<file path="config.mk">
export PLATFORM = ihp-sg13g2
export DESIGN_NAME = flash_loader
export DESIGN_NICKNAME = d
export VERILOG_FILES = /design/src/rtl/flash_loader_pkg.sv /design/src/rtl/flash_loader_byte_word_assembler.sv /design/src/rtl/flash_loader.sv
export SDC_FILE = /design/constraint.sdc
export NUM_CORES = 1
export LEC_CHECK = 0
export BUFFER_PORTS_ARGS = -buffer_cell sg13g2_buf_4
export CAP_MARGIN = 25
export CORE_AREA = 24 24 223 176
export CTS_CLUSTER_DIAMETER = 80
export DETAILED_ROUTE_END_ITERATION = 16
export DIE_AREA = 0 0 247 200
export PLACE_DENSITY = 0.73
export SYNTH_ARGS = -nofsm -noshare
export SYNTH_HDL_FRONTEND = slang
export SYNTH_SLANG_ARGS = --single-unit
</file>
<file path="constraint.sdc">
create_clock -name clk -period 4.85 [get_ports clk]
set_input_delay 0.7275 -clock clk [delete_from_list [all_inputs] [get_ports clk]]
set_output_delay 0.7275 -clock clk [all_outputs]
set_load 0.01 [all_outputs]
</file>
<file path="src/rtl/flash_loader_pkg.sv">
// Shared types and helpers for the UART-driven program-memory loader.
package flash_loader_pkg;

  typedef enum logic [2:0] {
    IDLE,
    CLEAR,
    LEN,
    DATA,
    CSUM,
    DONE,
    ERROR
  } flash_state_t;

  typedef enum logic [1:0] {
    ERR_NONE    = 2'd0,
    ERR_CSUM    = 2'd1,
    ERR_LEN     = 2'd2,
    ERR_TIMEOUT = 2'd3
  } flash_err_t;

  localparam int unsigned BYTES_PER_WORD = 4;

  function automatic logic [31:0] word_addr(input logic [15:0] idx);
    return {14'b0, idx, 2'b00};
  endfunction

endpackage

</file>
<file path="src/rtl/flash_loader_byte_word_assembler.sv">
// Four-byte MSB-first shifter; word_done flags the byte that completes a word.
module byte_word_assembler
  import flash_loader_pkg::*;
(
  input  logic        clk,
  input  logic        rst,
  input  logic        clr,
  input  logic        byte_valid,
  input  logic [7:0]  byte_in,
  output logic [31:0] word_next,
  output logic        word_done
);

  logic [31:0] shift_q, shift_d;
  logic [1:0]  cnt_q, cnt_d;

  always_comb begin
    word_next = {shift_q[23:0], byte_in};
    word_done = byte_valid && (cnt_q == 2'(BYTES_PER_WORD - 1));
    shift_d   = shift_q;
    cnt_d     = cnt_q;
    if (clr) begin
      shift_d = '0;
      cnt_d   = '0;
    end else if (byte_valid) begin
      shift_d = word_next;
      cnt_d   = cnt_q + 2'd1;
    end
  end

  always_ff @(posedge clk or posedge rst) begin
    if (rst) begin
      shift_q <= '0;
      cnt_q   <= '0;
    end else begin
      shift_q <= shift_d;
      cnt_q   <= cnt_d;
    end
  end

endmodule

</file>
<file path="src/rtl/flash_loader.sv">
// In-system program loader: clear, length header, MSB-first words, XOR checksum.
module flash_loader
  import flash_loader_pkg::*;
#(
  parameter int unsigned MEM_WORDS      = 1024,
  parameter int unsigned TIMEOUT_CYCLES = 1000000
) (
  input  logic        clk,
  input  logic        rst,
  input  logic        flash_req,
  input  logic [7:0]  uart_data,
  input  logic        uart_received,
  output logic        mem_clear,
  output logic        mem_write_enable,
  output logic [31:0] mem_write_address,
  output logic [31:0] mem_write_data,
  output logic        core_hold,
  output logic        load_done,
  output logic        load_error,
  output logic [1:0]  error_code,
  output logic [15:0] words_loaded
);

  localparam int unsigned TW = $clog2(TIMEOUT_CYCLES + 1);

  flash_state_t     state_q, state_d;
  flash_err_t       err_q, err_d;
  logic             req_prev_q;
  logic [31:0]      len_q, len_d;
  logic [15:0]      idx_q, idx_d;
  logic [15:0]      wl_q, wl_d;
  logic [7:0]       csum_q, csum_d;
  logic [TW-1:0]    tmo_q, tmo_d;
  logic             clear_q, clear_d;
  logic             wen_q, wen_d;
  logic [31:0]      waddr_q, waddr_d;
  logic [31:0]      wdata_q, wdata_d;
  logic             hold_q, hold_d;
  logic             done_q, done_d;
  logic             fail_q, fail_d;

  logic             req_rise;
  logic             in_rx;
  logic             tmo_hit;
  logic             asm_clr;
  logic             asm_valid;
  logic [31:0]      asm_word;
  logic             asm_done;

  assign req_rise  = flash_req && !req_prev_q;
  assign in_rx     = (state_q == LEN) || (state_q == DATA) || (state_q == CSUM);
  assign tmo_hit   = (tmo_q == TW'(TIMEOUT_CYCLES - 1));
  assign asm_clr   = (state_q == IDLE);
  // A byte landing in the single CLEAR cycle is the first header byte, not noise.
  assign asm_valid = uart_received && flash_req &&
                     ((state_q == CLEAR) || (state_q == LEN) || (state_q == DATA));

  byte_word_assembler u_asm (
    .clk        (clk),
    .rst        (rst),
    .clr        (asm_clr),
    .byte_valid (asm_valid),
    .byte_in    (uart_data),
    .word_next  (asm_word),
    .word_done  (asm_done)
  );

  always_comb begin
    state_d = state_q;
    err_d   = err_q;
    len_d   = len_q;
    idx_d   = idx_q;
    wl_d    = wl_q;
    csum_d  = csum_q;
    wen_d   = 1'b0;
    waddr_d = waddr_q;
    wdata_d = wdata_q;

    unique case (state_q)
      IDLE: begin
        if (req_rise) begin
          state_d = CLEAR;
          err_d   = ERR_NONE;
          len_d   = '0;
          idx_d   = '0;
          wl_d    = '0;
          csum_d  = '0;
        end
      end
      CLEAR: begin
        state_d = flash_req ? LEN : IDLE;
      end
      LEN: begin
        if (!flash_req) begin
          state_d = IDLE;
        end else if (asm_done) begin
          len_d = asm_word;
          if (asm_word > MEM_WORDS) begin
            state_d = ERROR;
            err_d   = ERR_LEN;
          end else if (asm_word == '0) begin
            state_d = CSUM;
          end else begin
            state_d = DATA;
          end
        end else if (!uart_received && tmo_hit) begin
          state_d = ERROR;
          err_d   = ERR_TIMEOUT;
        end
      end
      DATA: begin
        if (!flash_req) begin
          state_d = IDLE;
        end else if (uart_received) begin
          csum_d = csum_q ^ uart_data;
          if (asm_done) begin
            wen_d   = 1'b1;
            wdata_d = asm_word;
            waddr_d = word_addr(idx_q);
            idx_d   = idx_q + 16'd1;
            wl_d    = wl_q + 16'd1;
            if ({16'd0, idx_q + 16'd1} == len_q) begin
              state_d = CSUM;
            end
          end
        end else if (tmo_hit) begin
          state_d = ERROR;
          err_d   = ERR_TIMEOUT;
        end
      end
      CSUM: begin
        if (!flash_req) begin
          state_d = IDLE;
        end else if (uart_received) begin
          if (uart_data == csum_q) begin
            state_d = DONE;
          end else begin
            state_d = ERROR;
            err_d   = ERR_CSUM;
          end
        end else if (tmo_hit) begin
          state_d = ERROR;
          err_d   = ERR_TIMEOUT;
        end
      end
      DONE, ERROR: begin
        if (!flash_req) begin
          state_d = IDLE;
          err_d   = ERR_NONE;
        end
      end
      default: begin
        state_d = IDLE;
        err_d   = ERR_NONE;
      end
    endcase
  end

  always_comb begin
    tmo_d = '0;
    if (in_rx && (state_d == state_q) && !uart_received) begin
      tmo_d = tmo_q + TW'(1);
    end
  end

  always_comb begin
    clear_d = (state_d == CLEAR);
    hold_d  = (state_d != IDLE);
    done_d  = (state_d == DONE);
    fail_d  = (state_d == ERROR);
  end

  always_ff @(posedge clk or posedge rst) begin
    if (rst) begin
      state_q    <= IDLE;
      err_q      <= ERR_NONE;
      req_prev_q <= 1'b0;
      len_q      <= '0;
      idx_q      <= '0;
      wl_q       <= '0;
      csum_q     <= '0;
      tmo_q      <= '0;
      clear_q    <= 1'b0;
      wen_q      <= 1'b0;
      waddr_q    <= '0;
      wdata_q    <= '0;
      hold_q     <= 1'b0;
      done_q     <= 1'b0;
      fail_q     <= 1'b0;
    end else begin
      state_q    <= state_d;
      err_q      <= err_d;
      req_prev_q <= flash_req;
      len_q      <= len_d;
      idx_q      <= idx_d;
      wl_q       <= wl_d;
      csum_q     <= csum_d;
      tmo_q      <= tmo_d;
      clear_q    <= clear_d;
      wen_q      <= wen_d;
      waddr_q    <= waddr_d;
      wdata_q    <= wdata_d;
      hold_q     <= hold_d;
      done_q     <= done_d;
      fail_q     <= fail_d;
    end
  end

  assign mem_clear         = clear_q;
  assign mem_write_enable  = wen_q;
  assign mem_write_address = waddr_q;
  assign mem_write_data    = wdata_q;
  assign core_hold         = hold_q;
  assign load_done         = done_q;
  assign load_error        = fail_q;
  assign error_code        = err_q;
  assign words_loaded      = wl_q;

endmodule

</file>
==> results.toml <==
[worst_setup_path]
cp-start-kind = "register"
cp.buffers_inverters = 2
critical_path.cell_chain = "buf_1 > nand4_1 > nor3_2 > nand3_1 > xnor2_1 > a221oi_1 > nand4_1 > a221oi_1 > buf_1 > nor3_2"
cp_max_fo = 8
cp-end-kind = "register"
crit_slowest_cell = "a221oi_1"
crit_family = "simple AND/OR/NAND/NOR gates"
critPathKind = "register to register"
required_ns = 5.09
slowest_delay_ns = 0.55
critical_path_arrival_ns = 3.20

[timing]
fmaxAchievable_ghz = 0.338
timing.final.ws_setup_ns = 1.89
tns_ns = 0
setup_viol = 0
finalHoldViolCount = 0
post-route-period-util_pct = 61.0
worst_slew_pin_slew_ns = 0.562
slew_viol_final = 0
rsz0062_at_grt = "false"
hold_slack_ns = 0.292
drv_fanout = 1
finClkSkew_ns = 0.0139
period_minus_slack_ns = 2.96
slew_headroom_pct = 77.6

[clock_network]
cts_hold_buf = 0
clock_path_buffers = 3
cts_tree = "built"
clock_latency_ns = 0.38
cts.root.buffer_cell = "buf_8"
cts_made_buffers = 49
h-tree-depth = 5
cts_sinks = 177
post_cts_resized = 0
postCtsSetupBuffers = 0
path_clk_slew_ns = 0.03

[yosys]
synth-simple-area-share_pct = 16.0
synth_area_um2 = 15700
yosys.area_share.xor_xnor_pct = 4.79
synth_comb_area_leader = "simple AND/OR/NAND/NOR gates"
synthDistinctLibCells = 33
yosysSeqAreaShare_pct = 55.1
yosys-mux-area-fraction_pct = 5.31
synth_top_cell_area_share_pct = 55.1
synth_area_leaders = "dfrbpq_1 55%, mux2_1 5.2%, a22oi_1 4.1%, o21ai_1 3.9%, buf_1 3.0%"
synth_area_per_cell_um2 = 18.2
ys_warn_count = 1
synth.ff_latch_count = 177
synthCells = 865
synth-compound-area-share_pct = 10.6
yosysTopAreaCell = "dfrbpq_1"

[global_route]
grt_util_all_layers_pct = 7.88
grt_start_max_net_pins = 17
grt_pass1_wl_um = 45900
grt_pass1_vias = 6833
grt_overflow_total = 0
antenna_found_initial = 0

[final_layout]
nNetsFinal = 1017
antenna_cells = 0
final_common_cell = "dfrbpq_1"
areaGrowthSynthToFinish_pct = 16.4
final_cell_mix = "177 x dfrbpq_1, 92 x inv_1, 82 x buf_4"
drive_gt1_share_pct = 15.1

[die]
die_h_um = 200
io_pins = 99
fp-row-count = 39
die_area_um2 = 49400
core_um2 = 29300
taps = 0
start_util_pct = 53.8
die_w_um = 247

[status]
violations = "max-fanout violations"
status = "finished with violations"

[placement]
dp_slack_ns = 1.63
gp_congestion = 0.525
portBuffers = 82
hpwl_um = 21700

[routing]
drcViolationCount = 0
vias_per_cell = 6.40
drt_iter0_drc = 255
avgRoutedWirePerCell_um = 28.7
routed_wl_um = 29200
antenna_left = 0
num_vias = 6511
drt_pass1_iterations = 4

[power_and_ir_drop]
finalPower_uw = 3610
pwr_density_cell_nw_per_um2 = 197
p_leak_uw = 0.804
irDropWorstVdd_mv = 4.96

[hold_path]
holdCritPathClass = "register to register"

[run]
drv_cap = 0
-- registers in the layout, summed over array words and instances, names as in the netlist --
register,flops
mem_write_enable,1
load_error,1
state_q,3
load_done,1
words_loaded,16
idx_q,16
tmo_q,20
error_code,2
u_asm.shift_q,24
u_asm.cnt_q,2
req_prev_q,1
csum_q,8
mem_clear,1
len_q,32
mem_write_data,32
mem_write_address,16
core_hold,1
-- kinds of logic (layout without fill, tap and decap cells) --
kind of cell	count (synthesis)	after routing
mux	46	46
flops	177	177
buf+inv	164	302
simple gates	259	259
compound gates	166	166
other cells	1	16
xor+xnor	52	52
-- worst paths after layout --
path                       depth (start not counted)                 start  slack [ns]               endpoint
setup / recovery                                  10              idx_q[0]        1.89               tmo_q[7]
hold / removal                                     2  mem_write_address[9]        0.29   mem_write_address[9]
setup reg to reg                                  10              idx_q[0]        1.89               tmo_q[7]
hold reg to reg                                    2  mem_write_address[9]        0.29   mem_write_address[9]
max in group asynchronous                          7                   rst        2.99        words_loaded[5]
min in group asynchronous                          2                   rst        0.75  mem_write_address[15]
-- per-stage QoR --
| step | cells | cell area, µm² | util, % |
|---|---|---|---|
| after global routing | 1018 | 18300 | 62.6 |
| after CTS | 1018 | 18300 | 62.6 |
| after detailed placement | 954 | 16700 | 57.2 |
| final | 1018 | 18300 | 62.6 |
| after floorplan | 880 | 15900 | - |
| after global placement | 954 | 16700 | 57.2 |
-- power by group --
part	switching (µW)	internal [µW]	total, µW
logic	89.9	40.7	131
clock network	475	988	1460
registers	13.1	2000	2010
-- final cells by class --
class / instances / area, µm²
clock inverters: 15 / 81.6
fillers: 1478 / 11000
tie cells: 16 / 116
repair buffers: 161 / 1760
clock buffers: 49 / 1500
flip-flops and latches: 177 / 8670
multi-input cells: 523 / 5780
inverters: 77 / 419
-- Yosys cell counts --
master and instances:
dfrbpq_1 177, inv_1 77, o21ai_1 67, buf_1 66
a22oi_1 59, nand2_1 51, nor2_1 49, mux2_1 45
nand3_1 31, xnor2_1 30, a21oi_1 27, nand2b_1 25
xor2_1 22, nand4_1 20, nor4_1 16, nor3_2 15
nor3_1 12, a21o_1 9, and2_1 9, buf_8 7
nor4_2 7, and3_1 6, and4_1 6, buf_2 6
buf_4 6, a221oi_1 4, nand3b_1 4, nor2b_1 4
or4_1 3, buf_16 2, mux2_2 1, or2_1 1
tielo 1
-- metal layers --
layer,wire length [µm],up-vias,global-route usage (%)
Metal1,-,3381,-
Metal2,14400,3020,18.3
Metal3,14100,110,13.6
Metal4,699,0,0.0891
Metal5,0,-,0
-- worst register-to-register path: stages, from the launching register on --
cell and delay (ns):
dfrbpq_1 0.22, buf_1 0.15, nand4_1 0.35, nor3_2 0.32, nand3_1 0.18, xnor2_1 0.12, a221oi_1 0.26, nand4_1 0.28
a221oi_1 0.55, buf_1 0.33, nor3_2 0.08
(Power assumes the default switching activity.)
